## config.mk

```make
export PLATFORM = ihp-sg13g2
export DESIGN_NAME = matrix_entry_ctrl
export DESIGN_NICKNAME = d
export VERILOG_FILES = /design/src/rtl/lr_pkg.sv /design/src/rtl/key_debounce.sv /design/src/rtl/matrix_entry_ctrl.sv
export SDC_FILE = /design/constraint.sdc
export NUM_CORES = 1
export LEC_CHECK = 0
export BUFFER_PORTS_ARGS = -buffer_cell sg13g2_buf_4
export CAP_MARGIN = 20
export CORE_MARGIN = 35
export CORE_UTILIZATION = 44
export DETAILED_ROUTE_END_ITERATION = 8
export SLEW_MARGIN = 30
export SYNTH_ARGS = -nofsm -noshare
export SYNTH_HDL_FRONTEND = slang
export SYNTH_HIERARCHICAL = 1
export SYNTH_SLANG_ARGS = --single-unit
```

## constraint.sdc

```tcl
create_clock -name clk -period 3.75 [get_ports clk]
set_clock_uncertainty 0.15 [all_clocks]
set_input_delay 0.1875 -clock clk [delete_from_list [all_inputs] [get_ports clk]]
set_output_delay 0.1875 -clock clk [all_outputs]
set_load 0.01 [all_outputs]
```

## src/rtl/lr_pkg.sv

```systemverilog
// rtl/lr_pkg.sv - shared constants and types for the linear-regression entry path
// Purpose: key-code constants, the entry phase enum and the default matrix
//          dimensions shared with the regression core.
// Ports:   none (package).
package lr_pkg;

   localparam int DEF_ELEM_WIDTH   = 12;
   localparam int DEF_NUM_SAMPLES  = 3;
   localparam int DEF_NUM_FEATURES = 2;

   localparam logic [3:0] KEY_NEG   = 4'hA;
   localparam logic [3:0] KEY_DONE  = 4'hD;
   localparam logic [3:0] KEY_ENTER = 4'hE;
   localparam logic [3:0] KEY_CLR   = 4'hF;

   typedef enum logic [2:0] {
      PH_IDLE    = 3'd0,
      PH_ENTRY_X = 3'd1,
      PH_ENTRY_Y = 3'd2,
      PH_FULL    = 3'd3,
      PH_START   = 3'd4,
      PH_WAIT    = 3'd5,
      PH_RESULT  = 3'd6
   } phase_e;

endpackage

```

## src/rtl/key_debounce.sv

```systemverilog
// rtl/key_debounce.sv - level debouncer with registered rising-edge pulse
// Purpose: the debounced level follows raw once raw has differed from it for
//          STABLE_CYCLES consecutive cycles; rise_pulse marks the 0->1 update.
// Ports:   clk, rst_n (async active-low), raw (input level),
//          level (debounced level), rise_pulse (one cycle, after level rises).
module key_debounce #(
   parameter int STABLE_CYCLES = 4
) (
   input  logic clk,
   input  logic rst_n,
   input  logic raw,
   output logic level,
   output logic rise_pulse
);

   localparam int CW = $clog2(STABLE_CYCLES + 1);

   logic [CW-1:0] cnt_q;
   logic          level_q;
   logic          rise_q;

   always_ff @(posedge clk or negedge rst_n) begin
      if (!rst_n) begin
         cnt_q   <= '0;
         level_q <= 1'b0;
         rise_q  <= 1'b0;
      end else begin
         rise_q <= 1'b0;
         if (raw != level_q) begin
            // Count the current mismatching sample; the last one commits.
            if (cnt_q == CW'(STABLE_CYCLES - 1)) begin
               level_q <= raw;
               cnt_q   <= '0;
               rise_q  <= raw;
            end else begin
               cnt_q <= cnt_q + 1'b1;
            end
         end else begin
            cnt_q <= '0;
         end
      end
   end

   assign level      = level_q;
   assign rise_pulse = rise_q;

endmodule

```

## src/rtl/matrix_entry_ctrl.sv

```systemverilog
// rtl/matrix_entry_ctrl.sv - keypad sequencer loading X/y and launching the regression core
// Purpose: debounces keys, assembles signed decimal values, fills X then y,
//          pulses core_start and holds the result until acknowledged with DONE.
// Ports:   clk, rst_n (async active-low), key_pressed/key_code (raw keypad),
//          core_done (core result pulse), ready_input_matrix, core_start,
//          X_flat/y_flat (row-major buffers), cur_value, elem_idx, phase, entry_err.
module matrix_entry_ctrl
   import lr_pkg::*;
#(
   parameter int ELEM_WIDTH    = DEF_ELEM_WIDTH,
   parameter int NUM_SAMPLES   = DEF_NUM_SAMPLES,
   parameter int NUM_FEATURES  = DEF_NUM_FEATURES,
   parameter int STABLE_CYCLES = 4
) (
   input  logic                                      clk,
   input  logic                                      rst_n,
   input  logic                                      key_pressed,
   input  logic [3:0]                                key_code,
   input  logic                                      core_done,
   output logic                                      ready_input_matrix,
   output logic                                      core_start,
   output logic [NUM_SAMPLES*NUM_FEATURES*ELEM_WIDTH-1:0] X_flat,
   output logic [NUM_SAMPLES*ELEM_WIDTH-1:0]         y_flat,
   output logic [ELEM_WIDTH-1:0]                     cur_value,
   output logic [3:0]                                elem_idx,
   output logic [2:0]                                phase,
   output logic                                      entry_err
);

   localparam int W   = ELEM_WIDTH;
   localparam int AW  = W + 4;
   localparam int N_X = NUM_SAMPLES * NUM_FEATURES;
   localparam int N_Y = NUM_SAMPLES;
   localparam logic [3:0]    N_X4    = 4'(N_X);
   localparam logic [3:0]    N_ALL4  = 4'(N_X + N_Y);
   localparam logic [AW-1:0] MAX_MAG = AW'((2 ** (W - 1)) - 1);

   phase_e            state_q;
   logic [W-1:0]      cur_q;
   logic [3:0]        idx_q;
   logic [N_X*W-1:0]  x_q;
   logic [N_Y*W-1:0]  y_q;
   logic              err_q;

   logic key_level, key_rise, key_evt;

   key_debounce #(.STABLE_CYCLES(STABLE_CYCLES)) u_debounce (
      .clk        (clk),
      .rst_n      (rst_n),
      .raw        (key_pressed),
      .level      (key_level),
      .rise_pulse (key_rise)
   );

   assign key_evt = key_rise & key_level;

   // Digit accumulation works on the magnitude; the sign is reapplied after.
   logic [AW-1:0] cur_ext, cur_mag, next_mag;
   logic [W-1:0]  digit_val;
   logic          digit_ovf;
   logic [3:0]    idx_next;

   always_comb begin
      cur_ext   = {{4{cur_q[W-1]}}, cur_q};
      cur_mag   = cur_q[W-1] ? (AW'(0) - cur_ext) : cur_ext;
      next_mag  = cur_mag * AW'(10) + {{(AW-4){1'b0}}, key_code};
      digit_ovf = next_mag > MAX_MAG;
      digit_val = cur_q[W-1] ? (W'(0) - next_mag[W-1:0]) : next_mag[W-1:0];
      idx_next  = idx_q + 4'd1;
   end

   always_ff @(posedge clk or negedge rst_n) begin
      if (!rst_n) begin
         state_q <= PH_IDLE;
         cur_q   <= '0;
         idx_q   <= '0;
         x_q     <= '0;
         y_q     <= '0;
         err_q   <= 1'b0;
      end else begin
         case (state_q)
            PH_START: state_q <= PH_WAIT;
            PH_WAIT:  if (core_done) state_q <= PH_RESULT;
            default: ;
         endcase

         if (key_evt) begin
            case (state_q)
               PH_IDLE: state_q <= PH_ENTRY_X;
               PH_ENTRY_X, PH_ENTRY_Y: begin
                  if (key_code <= 4'd9) begin
                     if (digit_ovf) begin
                        err_q <= 1'b1;
                     end else begin
                        cur_q <= digit_val;
                        err_q <= 1'b0;
                     end
                  end else if (key_code == KEY_NEG) begin
                     cur_q <= W'(0) - cur_q;
                     err_q <= 1'b0;
                  end else if (key_code == KEY_CLR) begin
                     cur_q <= '0;
                     err_q <= 1'b0;
                  end else if (key_code == KEY_ENTER) begin
                     for (int k = 0; k < N_X; k++)
                        if (state_q == PH_ENTRY_X && idx_q == 4'(k))
                           x_q[k*W +: W] <= cur_q;
                     for (int k = 0; k < N_Y; k++)
                        if (state_q == PH_ENTRY_Y && idx_q == 4'(k + N_X))
                           y_q[k*W +: W] <= cur_q;
                     idx_q <= idx_next;
                     cur_q <= '0;
                     err_q <= 1'b0;
                     if (state_q == PH_ENTRY_X && idx_next == N_X4)
                        state_q <= PH_ENTRY_Y;
                     if (state_q == PH_ENTRY_Y && idx_next == N_ALL4)
                        state_q <= PH_FULL;
                  end else if (key_code == KEY_DONE) begin
                     err_q <= 1'b1;
                  end
               end
               PH_FULL: if (key_code == KEY_DONE) begin
                  state_q <= PH_START;
                  err_q   <= 1'b0;
               end
               PH_RESULT: if (key_code == KEY_DONE) begin
                  state_q <= PH_IDLE;
                  x_q     <= '0;
                  y_q     <= '0;
                  idx_q   <= '0;
                  cur_q   <= '0;
                  err_q   <= 1'b0;
               end
               default: ;
            endcase
         end
      end
   end

   assign ready_input_matrix = (state_q == PH_ENTRY_X) || (state_q == PH_ENTRY_Y);
   assign core_start         = (state_q == PH_START);
   assign X_flat             = x_q;
   assign y_flat             = y_q;
   assign cur_value          = cur_q;
   assign elem_idx           = idx_q;
   assign phase              = state_q;
   assign entry_err          = err_q;

endmodule

```

==> results of run 1 <==
-- timing repair --
action / 4_1_cts / 5_1_grt
hold buffers: 4 / 1
setup endpoints to repair: 0 / 0
hold endpoints to repair: 9 / 1
setup buffers: 0 / 0
-- state kept, by name, indices dropped and copies added (netlist names) --
signal	cells
entry_err	1
phase	3
u_debounce/level	1
elem_idx	4
y_flat	36
u_debounce/rise_pulse	1
u_debounce/cnt_q	3
cur_value	12
X_flat	72
-- metal layers --
metal,part of all wire,GRT usage
Metal5,0,0
Metal2,0.48,0.1657
Metal3,0.50,0.1289
Metal4,0.023,0
-- worst max path at each step --
stage / startpoint / to / slack (ps)
global route: cur_value[3] / cur_value[4] / 390
floorplan: cur_value[0] / cur_value[8] / 1470
global placement: cur_value[0] / cur_value[4] / 790
finish: cur_value[3] / cur_value[4] / 640
CTS: cur_value[3] / cur_value[7] / 730
detailed placement: cur_value[3] / cur_value[4] / 740
-- per-stage QoR --
| stage | instances | cell area [µm²] | total power, µW |
|---|---|---|---|
| floorplan | 900 | 15070 | 3339 |
| global placement | 1070 | 16980 | 3684 |
| detailed placement | 1070 | 16980 | 3689 |
| CTS | 1128 | 18580 | 5487 |
| global route | 1129 | 18600 | 5749 |
| finish | 1129 | 18600 | 5497 |
-- cell type report --
type / instances / area share
sequential: 133 / 0.3504
clock buffer: 49 / 0.08089
clock inverter: 5 / 0.001464
multi-input combinational: 661 / 0.4036
inverter: 22 / 0.006732
timing repair buffer: 259 / 0.1570
-- Yosys cell counts --
cell | number | area (µm²)
nor2_1 | 89 | 645.9
nor2b_1 | 15 | 136.1
nand3b_1 | 11 | 139.7
and2_1 | 23 | 208.7
xnor2_1 | 34 | 493.5
and4_1 | 4 | 58.06
nand2_1 | 55 | 399.2
nor4_1 | 10 | 108.9
nand2b_1 | 17 | 154.2
nor4_2 | 3 | 65.32
nand4_1 | 16 | 174.2
a221oi_1 | 25 | 362.9
nor3_1 | 30 | 272.2
or4_1 | 7 | 101.6
dfrbpq_1 | 133 | 6516
buf_2 | 19 | 172.4
buf_16 | 2 | 90.72
or2_1 | 12 | 108.9
nand3_1 | 27 | 244.9
or3_1 | 5 | 63.50
a22oi_1 | 21 | 227.8
buf_4 | 8 | 116.1
mux2_1 | 119 | 2159
xor2_1 | 10 | 145.2
and3_1 | 8 | 101.6
nor3_2 | 1 | 16.33
buf_8 | 9 | 212.3
a21oi_1 | 38 | 344.7
a21o_1 | 6 | 76.20
inv_1 | 19 | 103.4
inv_2 | 3 | 21.77
nand2_2 | 2 | 21.77
a21oi_2 | 2 | 29.03
buf_1 | 46 | 333.8
o21ai_1 | 71 | 644.1
-- worst min-delay path, cell delays in order --
cell	delay, ps
buf_4	80
nor3_1	140
a22oi_1	100
o21ai_1	60
-- power by group --
group / total [µW] / switching (µW) / internal (µW)
clock network: 1790 / 522 / 1270
logic: 1650 / 1050 / 600
registers: 2060 / 55.8 / 2010
-- cell families after synthesis --
group / synth area share
AOI/OAI and AO/OA: 0.1118
buffers and inverters: 0.06971
muxes: 0.1433
DFF: 0.4324
xor gates and xnor gates: 0.04238
and+or+nand+nor: 0.2005
==> results.sh, run 1 <==
export IMPL_status="finished, violations left"
export IMPL_violations="max-fanout violations"
export IMPL_die_w_um=255.1
export IMPL_drv_slew=0
export IMPL_maxCapViolations=0
export IMPL_period_share=0.8286
export IMPL_holdWs_ps=83.73
export IMPL_clk_latency_ps=370
export IMPL_finalHoldViolations=0
export IMPL_fillerInstances=1787
export IMPL_setup_viol_count_final=0
export IMPL_path_max_fanout=8
export IMPL_cp_common_cell="buf_1"
export IMPL_first_global_vias=7333
export IMPL_wl_metal3_um=18210
export IMPL_wl_metal2_um=17550
export IMPL_cts_tree="built"
export IMPL_dr_wl_metal4_um=830
export IMPL_path_delay_family="buffers and inverters"
export IMPL_area_growth_pct=23.39
export IMPL_cts_path_max_buffers=3
export IMPL_max_freq_mhz=321.8
export IMPL_via_count=7441
export IMPL_antenna_found_initial=0
export IMPL_drc=0
export IMPL_tns_ps=0
export IMPL_numCtsBuffers=49
export IMPL_synth_yosys_seq_area_share=0.4324
export IMPL_regArea_um2=6516
export IMPL_path_depth=16
export IMPL_multi_input_area_um2=7504
export IMPL_syn_area_per_cell_um2=16.74
export IMPL_cts_clk_slew_worst_paths_ps=30
export IMPL_post_route_util=0.5546
export IMPL_syn_num_nets=908
export IMPL_diodes=0
export IMPL_final_cell_mix="buf_4 (137), dfrbpq_1 (133), mux2_1 (119)"
export IMPL_min_to="cur_value[7]"
export IMPL_antenna_left=0
export IMPL_dieArea_um2=65060
export IMPL_yosysWarnings=4
export IMPL_synth_seq_cells=133
export IMPL_vdd_drop_max_mv=9.126
export IMPL_cp_required_ps=3830
export IMPL_power_density_nw_per_um2=295.6
export IMPL_post_place_ws_ps=740.6
export IMPL_first_pass_iters=5
export IMPL_fin_ws_ps=642.8
export IMPL_layout_drive_gt1_share=0.1745
export IMPL_tap_cells=0
export IMPL_min_path_type="in2reg"
export IMPL_tightest_slew_ps=601.3
export IMPL_reg2regPathDepth=16
export IMPL_post_cts_resized=0
export IMPL_pin_count=138
export IMPL_period_needed_ps=3107
export IMPL_drv_fanout=1
export IMPL_r2r_start="cur_value[3]"
export IMPL_clock_sinks=133
export IMPL_via_per_inst=6.591
export IMPL_p_leak_uw=1.079
export IMPL_fin_nets=1134
export IMPL_wl_um=36580
export IMPL_io_buffers=137
export IMPL_hp_start="key_code[2]"
export IMPL_rr_endpoint="cur_value[4]"
export IMPL_grt_overflow=0
export IMPL_rsz0062_at_grt="false"
export IMPL_start_kind="flip-flop"
export IMPL_core_area_um2=33530
export IMPL_slowest_delay_ps=260
export IMPL_finalWeightedCongestion=0.5406
export IMPL_die_y_um=255.1
export IMPL_drt_iter0_markers=426
export IMPL_crit_type="reg2reg"
export IMPL_grt_max_degree=17
export IMPL_max_slew_margin_rel=0.7602
export IMPL_htree_levels=5
export IMPL_cts_root_buf="buf_8"
export IMPL_initial_core_util=0.4495
export IMPL_wl_per_cell_um=32.40
export IMPL_postSynthCellCount=900
export IMPL_reg2reg_slack_ps=640
export IMPL_layout_commonest_cell="buf_4"
export IMPL_end_kind="flip-flop"
export IMPL_worst_path_buf_inv=5
export IMPL_cp_arrival_ps=3190
export IMPL_hpwl_um=29220
export IMPL_gr_usage_all_layers=0.07283
export IMPL_crit_chain="buf_1 -> nor4_1 -> buf_1 -> buf_1 -> nand2_2 -> nand4_1 -> a221oi_1 -> nor2_1 -> a221oi_1 -> xnor2_1 -> nor3_1 -> a221oi_1 -> buf_1 -> buf_1 -> o21ai_1 -> o21ai_1"
export IMPL_placementRows=48
export IMPL_syn_cell_area_um2=15070
export IMPL_slowest_stage="dfrbpq_1"
export IMPL_hold_depth=4
export IMPL_synthDistinctLibCells=35
export IMPL_grt_pass1_wl_um=54650
Power figures use the tool's default switching activity.
==> run 2, diff against run 1 <==
Settings changed: ABC_AREA set to 1, PLACE_DENSITY set to 0.69.
Clock period 3.75 ns to 2.7 ns, I/O delays scaled along.
==> run 2 against run 1 <==
Effect of this change: the flow still finishes with violations (max-fanout violations); hold slack improved by 9.0 ps; first-iteration DRC count decreased by 9.6%; utilization is 4.5 points higher; combinational power up 88%; clock power increased by 39%; sequential share of layout area grew 3.7 points; sequential power up 75%.
==> results.sh, run 2 <==
export IMPL_antenna_found_initial=0
export IMPL_cts_clk_slew_worst_paths_ps=30
export IMPL_p_leak_uw=0.8281
export IMPL_largest_reg_flops=72
export IMPL_worstSetupEndpoint="cur_value[0]"
export IMPL_cp_required_ps=2790
export IMPL_synth_area_leaders="dfrbpq_1 (52%), nand2_1 (14%), o21ai_1 (9.9%)"
export IMPL_gr_usage_all_layers=0.07440
export IMPL_internal_power_uw=6404
export IMPL_final_cell_mix="nand2_1 (231), buf_4 (140), o21ai_1 (137)"
export IMPL_htree_levels=5
export IMPL_fin_nets=1140
export IMPL_fin_area_um2=16840
export IMPL_period_needed_ps=2615
export IMPL_max_slew_margin_rel=0.8466
export IMPL_rsz0062_at_grt="true"
export IMPL_reg2regPathDepth=24
export IMPL_finalWeightedCongestion=0.5662
export IMPL_initial_core_util=0.4480
export IMPL_tightest_slew_ps=384.5
export IMPL_yosys_area_top_type="dfrbpq_1"
export IMPL_finalHoldViolations=0
export IMPL_wl_um=32860
export IMPL_pin_count=138
export IMPL_synthDistinctLibCells=29
export IMPL_core_area_um2=28100
export IMPL_switchingPower_uw=2792
export IMPL_dieArea_um2=57200
export IMPL_p_comb_frac=0.338
export IMPL_placementRows=44
export IMPL_period_share=0.9685
export IMPL_via_count=6786
export IMPL_min_path_type="in2reg"
export IMPL_reg2reg_slack_ps=80
export IMPL_end_kind="flip-flop"
export IMPL_diodes=0
export IMPL_path_depth=24
export IMPL_postSynthCellCount=857
export IMPL_yosysMostFrequentCell="nand2_1"
export IMPL_via_per_inst=5.979
export IMPL_grt_overflow=0
export IMPL_synth_top_cell_area_share=0.5175
export IMPL_violations="max-fanout violations"
export IMPL_hpwl_um=25800
export IMPL_p_sw_frac=0.3035
export IMPL_wl_per_cell_um=28.95
export IMPL_synthTopCellsByCount="nand2_1 (247), o21ai_1 (137), dfrbpq_1 (133)"
export IMPL_synth_seq_cells=133
export IMPL_vdd_drop_max_mv=10.91
export IMPL_crit_type="reg2reg"
export IMPL_grt_max_degree=17
export IMPL_setup_viol_count_final=0
export IMPL_layout_commonest_cell="nand2_1"
export IMPL_yosysWarnings=4
export IMPL_tap_cells=0
export IMPL_syn_cell_area_um2=12590
export IMPL_syn_area_per_cell_um2=14.69
export IMPL_slowest_stage="dfrbpq_2"
export IMPL_power_density_nw_per_um2=546.0
export IMPL_cts_path_max_buffers=3
export IMPL_pwr_share_clk=0.269
export IMPL_cts_tree="built"
export IMPL_dpl_cell_area_um2=14900
export IMPL_cts_root_buf="buf_8"
export IMPL_drv_fanout=1
export IMPL_first_pass_iters=4
export IMPL_antenna_left=0
export IMPL_drt_iter0_markers=385
export IMPL_rr_endpoint="cur_value[0]"
export IMPL_fillerInstances=1506
export IMPL_crit_chain="nor2_2 -> nand4_1 -> nor3_2 -> buf_1 -> nand3_1 -> nand3_1 -> nand3_1 -> buf_1 -> nand2_1 -> nand2_2 -> nand2_2 -> nand3_1 -> nand2_2 -> nand2_2 -> nor2_1 -> nor2b_1 -> nor2_2 -> nand2_2 -> nand2_2 -> nand3_1 -> buf_2 -> inv_4 -> nand3_1 -> nand2_1"
export IMPL_area_growth_pct=33.78
export IMPL_layout_drive_gt1_share=0.2247
export IMPL_yosys_most_used_dff="dfrbpq_1"
export IMPL_path_delay_family="simple AND/OR/NAND/NOR gates"
export IMPL_r2r_start="cur_value[1]"
export IMPL_die_y_um=239.2
export IMPL_syn_num_nets=865
export IMPL_grt_pass1_wl_um=48780
export IMPL_path_max_fanout=6
export IMPL_die_w_um=239.2
export IMPL_slowest_delay_ps=210
export IMPL_critPathLaunch="cur_value[1]"
export IMPL_worst_path_buf_inv=4
export IMPL_numCtsBuffers=49
export IMPL_status="finished, violations left"
export IMPL_cp_arrival_ps=2700
export IMPL_first_global_vias=6662
export IMPL_drv_slew=0
export IMPL_start_kind="flip-flop"
export IMPL_io_buffers=137
export IMPL_clk_latency_ps=360
export IMPL_power_frac_seq=0.393
export IMPL_synth_yosys_seq_area_share=0.5175
export IMPL_drc=0
export IMPL_clock_sinks=133
export IMPL_maxCapViolations=0
export IMPL_post_route_util=0.5994
export IMPL_max_freq_mhz=382.4
[run 2: changes by cell type in the layout (fill, tap and decap cells not counted), sizes merged, moves of 29 or more]
cell | previous run | this run
nand2 | 57 | 265
mux2 | 119 | 0
nand3 | 27 | 61
inv | 27 | 73
nor2 | 89 | 60
o21ai | 71 | 137
[run 2: per-layer routing]
| metal | global-route usage | wire [µm] | up-vias |
|---|---|---|---|
| Metal5 | 0 | 0 | - |
| Metal4 | 0.003274 | 997 | 0 |
| Metal3 | 0.1185 | 14500 | 145 |
| Metal2 | 0.1822 | 17370 | 3154 |
| Metal1 | - | - | 3487 |
[run 2: repair_timing]
action	CTS	global route
gates resized for setup	0	34
endpoints found under the hold margin	10	10
setup buffers	0	29
endpoints found under the setup margin	0	13
hold buffers	4	1
[run 2: logic make-up (layout without fill, tap and decap cells)]
kind of cell | Yosys count | after routing | share of synthesized area
simple gates | 428 | 428 | 0.2727
flops | 133 | 133 | 0.5175
buf+inv | 98 | 376 | 0.05303
xor+xnor | 25 | 25 | 0.02882
compound gates | 173 | 173 | 0.1280
[run 2: cell type report]
type                       instances  area [µm²]  area share
sequential                       133        6519      0.3871
multi-input combinational        626        5496      0.3263
timing repair buffer             254        2912      0.1729
clock buffer                      49        1504     0.08930
inverter                          68       384.7     0.02284
clock inverter                     5       27.22    0.001616
[run 2: how the worst min path moves through the flow]
stage,from,end,slack [ps],cells past startpoint
after floorplan,key_pressed,u_debounce/rise_pulse,70,2
after global placement,X_flat[59],X_flat[59],130,2
after detailed placement,X_flat[30],X_flat[30],130,2
after CTS,rst_n,X_flat[66],10,2
after global routing,key_code[2],phase[2],110,5
final,key_code[3],phase[2],90,5
[run 2: worst reg2reg max path, stage delays in order (launching register included)]
cell	delay (ps)
dfrbpq_2	210
nor2_2	110
nand4_1	170
nor3_2	200
buf_1	110
nand3_1	70
nand3_1	70
nand3_1	140
buf_1	110
nand2_1	50
nand2_2	50
nand2_2	50
nand3_1	150
nand2_2	70
nand2_2	60
nor2_1	60
nor2b_1	50
nor2_2	50
nand2_2	70
nand2_2	60
nand3_1	120
buf_2	140
inv_4	40
nand3_1	60
nand2_1	60
[run 2: stage by stage]
step | std cells | hold slack [ps] | setup TNS, ps | setup slack (ps) | power [µW]
4_1_cts | 1106 | 11.57 | 0 | 23.41 | 9084
3_3_place_gp | 1048 | 129.9 | 0 | 88.74 | 6548
5_1_grt | 1135 | 107.7 | -1168 | -126.8 | 9702
6_report | 1135 | 92.70 | 0 | 84.92 | 9197
2_1_floorplan | 857 | 72.52 | 0 | 302.9 | 5281
3_5_place_dp | 1048 | 134.5 | 0 | 44.67 | 6587
[run 2: power groups by stage]
stage          clock [µW]  combinational [µW]  sequential (µW)
6_report             2480                3110             3610
5_1_grt              2590                3450             3650
3_3_place_gp            0                2940             3610
2_1_floorplan           0                1630             3650
4_1_cts              2490                2990             3610
3_5_place_dp            0                2970             3620
==> run 3, diff against run 2 <==
Clock period 2.7 ns to 2.18 ns, I/O delays scaled along.
==> run 3 against run 2 <==
Effect of this change: the run ends with max-fanout violations, negative setup slack unresolved; non-clock buffer count increased by 131; worst setup slack worse by 470 ps; first-iteration DRC count down 11%; via count rose by 7.4%; sequential power grew 23%; critical path type unchanged; global-route usage grew 0.29 points; clock power grew 24%.
==> results.sh, run 3 (same netlist as run 2, synthesis figures left out) <==
export IMPL_drc=0
export IMPL_dp_cells=1172
export IMPL_end_kind="flip-flop"
export IMPL_drv_slew=0
export IMPL_grt_max_degree=17
export IMPL_period_share=1.176
export IMPL_min_path_type="in2reg"
export IMPL_placementRows=44
export IMPL_finalWeightedCongestion=0.5669
export IMPL_max_freq_mhz=390.2
export IMPL_pin_count=138
export IMPL_violations="max-fanout violations, negative setup slack"
export IMPL_dr_wl_metal4_um=961
export IMPL_max_slew_margin_rel=0.8164
export IMPL_crit_type="reg2reg"
export IMPL_multi_input_area_um2=5617
export IMPL_gr_usage_all_layers=0.07728
export IMPL_cp_arrival_ps=2650
export IMPL_diodes=0
export IMPL_maxCapViolations=0
export IMPL_tap_cells=0
export IMPL_first_global_vias=7226
export IMPL_grt_overflow=0
export IMPL_cp_required_ps=2260
export IMPL_hpwl_um=26480
export IMPL_largest_reg_flops=72
export IMPL_numCtsBuffers=49
export IMPL_layout_drive_gt1_share=0.2433
export IMPL_fin_ws_ps=-382.6
export IMPL_drt_iter0_markers=343
export IMPL_p_leak_uw=0.7696
export IMPL_holdWs_ps=105.5
export IMPL_htree_levels=5
export IMPL_cts_clk_slew_worst_paths_ps=30
export IMPL_power_density_nw_per_um2=666.5
export IMPL_path_max_fanout=4
export IMPL_antenna_found_initial=0
export IMPL_slowest_stage="dfrbpq_2"
export IMPL_die_w_um=239.2
export IMPL_wl_metal2_um=18150
export IMPL_path_delay_family="simple AND/OR/NAND/NOR gates"
export IMPL_dieArea_um2=57200
export IMPL_cts_root_buf="buf_8"
export IMPL_via_per_inst=5.754
export IMPL_layout_commonest_cell="buf_1"
export IMPL_core_area_um2=28100
export IMPL_finalHoldViolations=0
export IMPL_drv_fanout=1
export IMPL_cts_path_max_buffers=3
export IMPL_worst_path_buf_inv=5
export IMPL_setup_viol_count_final=13
export IMPL_clock_sinks=133
export IMPL_die_y_um=239.2
export IMPL_cts_tree="built"
export IMPL_initial_core_util=0.4480
export IMPL_antenna_left=0
export IMPL_first_pass_iters=4
export IMPL_wl_um=33920
export IMPL_wl_metal3_um=14800
export IMPL_start_kind="flip-flop"
export IMPL_regArea_um2=6517
export IMPL_clk_latency_ps=360
export IMPL_rsz0062_at_grt="true"
export IMPL_status="finished, violations left"
export IMPL_io_buffers=137
export IMPL_period_needed_ps=2563
export IMPL_vdd_drop_max_mv=15.49
export IMPL_via_count=7285
export IMPL_wl_per_cell_um=26.79
export IMPL_fillerInstances=1443
export IMPL_grt_pass1_wl_um=50740
export IMPL_tightest_slew_ps=460.2
export IMPL_fin_nets=1271
export IMPL_area_growth_pct=43.35
export IMPL_slowest_delay_ps=200
export IMPL_fin_cells=1266
export IMPL_final_cell_mix="buf_1 (213), nand2_1 (210), buf_4 (141)"
export IMPL_crit_chain="nor2_2 -> nand4_1 -> buf_1 -> nor3_2 -> nand3_1 -> buf_4 -> nand2_2 -> nand3_1 -> nand3_1 -> nand3_1 -> nand2_2 -> nand3_1 -> nand2_2 -> xnor2_1 -> nor2_2 -> nand2_2 -> nand2_2 -> nand3_1 -> buf_4 -> buf_1 -> buf_1 -> nand2_2 -> o21ai_1"
run 3: cell count changes in the layout (fill, tap and decap cells not counted), moves of 3 or more:
cell	previous run	this run
nand2_1	231	210
a21oi_2	2	5
nor2_2	15	20
buf_1	105	213
nand2_2	34	55
nor2_1	45	40
buf_2	4	22
buf_8	33	36
a21oi_1	23	20
run 3: worst reg2reg max path, stage delays in order (launching register included):
cell and delay (ps):
dfrbpq_2 200, nor2_2 80, nand4_1 130, buf_1 110, nor3_2 160, nand3_1 130
buf_4 120, nand2_2 30, nand3_1 150, nand3_1 110, nand3_1 100, nand2_2 70
nand3_1 110, nand2_2 70, xnor2_1 140, nor2_2 60, nand2_2 40, nand2_2 50
nand3_1 50, buf_4 130, buf_1 80, buf_1 80, nand2_2 40, o21ai_1 40
run 3: repair_timing:
action                                 CTS  global route
setup endpoints to repair               13            19
endpoints found under the hold margin   21             0
pin swaps                               20             8
setup buffers                           18            17
gates cloned                             0             0
gates resized for setup                 26            38
hold buffers                             5             0
run 3: layer usage:
layer | share of wire | global-route usage | vias up
Metal5 | 0 | 0 | -
Metal4 | 0.028 | 0.001191 | 2
Metal3 | 0.44 | 0.1220 | 146
Metal2 | 0.54 | 0.1927 | 3402
Metal1 | - | - | 3735
run 3: power by group:
part / internal (µW) / switching (µW)
clock: 2180 / 901
combinational: 2000 / 2500
sequential: 4170 / 281
total: 8350 / 3680
run 3: path summary, 6_finish.rpt:
| kind | from | endpoint | slack [ps] | depth (start not counted) |
|---|---|---|---|---|
| worst max-delay path | cur_value[0] | cur_value[7] | -380 | 23 |
| worst min-delay path | key_code[2] | phase[2] | 110 | 6 |
| worst max register to register | cur_value[0] | cur_value[7] | -380 | 23 |
| worst min register to register | X_flat[63] | X_flat[63] | 140 | 2 |
| max in group asynchronous | rst_n | cur_value[3] | 950 | 5 |
| min in group asynchronous | rst_n | X_flat[22] | 340 | 3 |
run 3: final cells by class:
type / count / area share
Clock inverter: 5 / 0.001508
Clock buffer: 49 / 0.08334
Timing Repair Buffer: 385 / 0.2211
Inverter: 68 / 0.02172
Sequential cell: 133 / 0.3611
Multi-Input combinational cell: 626 / 0.3113
run 3: metrics by stage:
stage | total power [µW] | util | instance area [µm²] | TNS, ps | worst slack [ps]
CTS | 11900 | 0.6311 | 17740 | -3059 | -266.8
finish | 12030 | 0.6422 | 18050 | -4404 | -382.6
detailed placement | 8636 | 0.5655 | 15890 | -5126 | -424.6
floorplan | 6553 | - | 12610 | -2223 | -207.1
global placement | 8580 | 0.5655 | 15890 | -4160 | -366.3
global route | 12700 | 0.6422 | 18050 | -6990 | -610.2
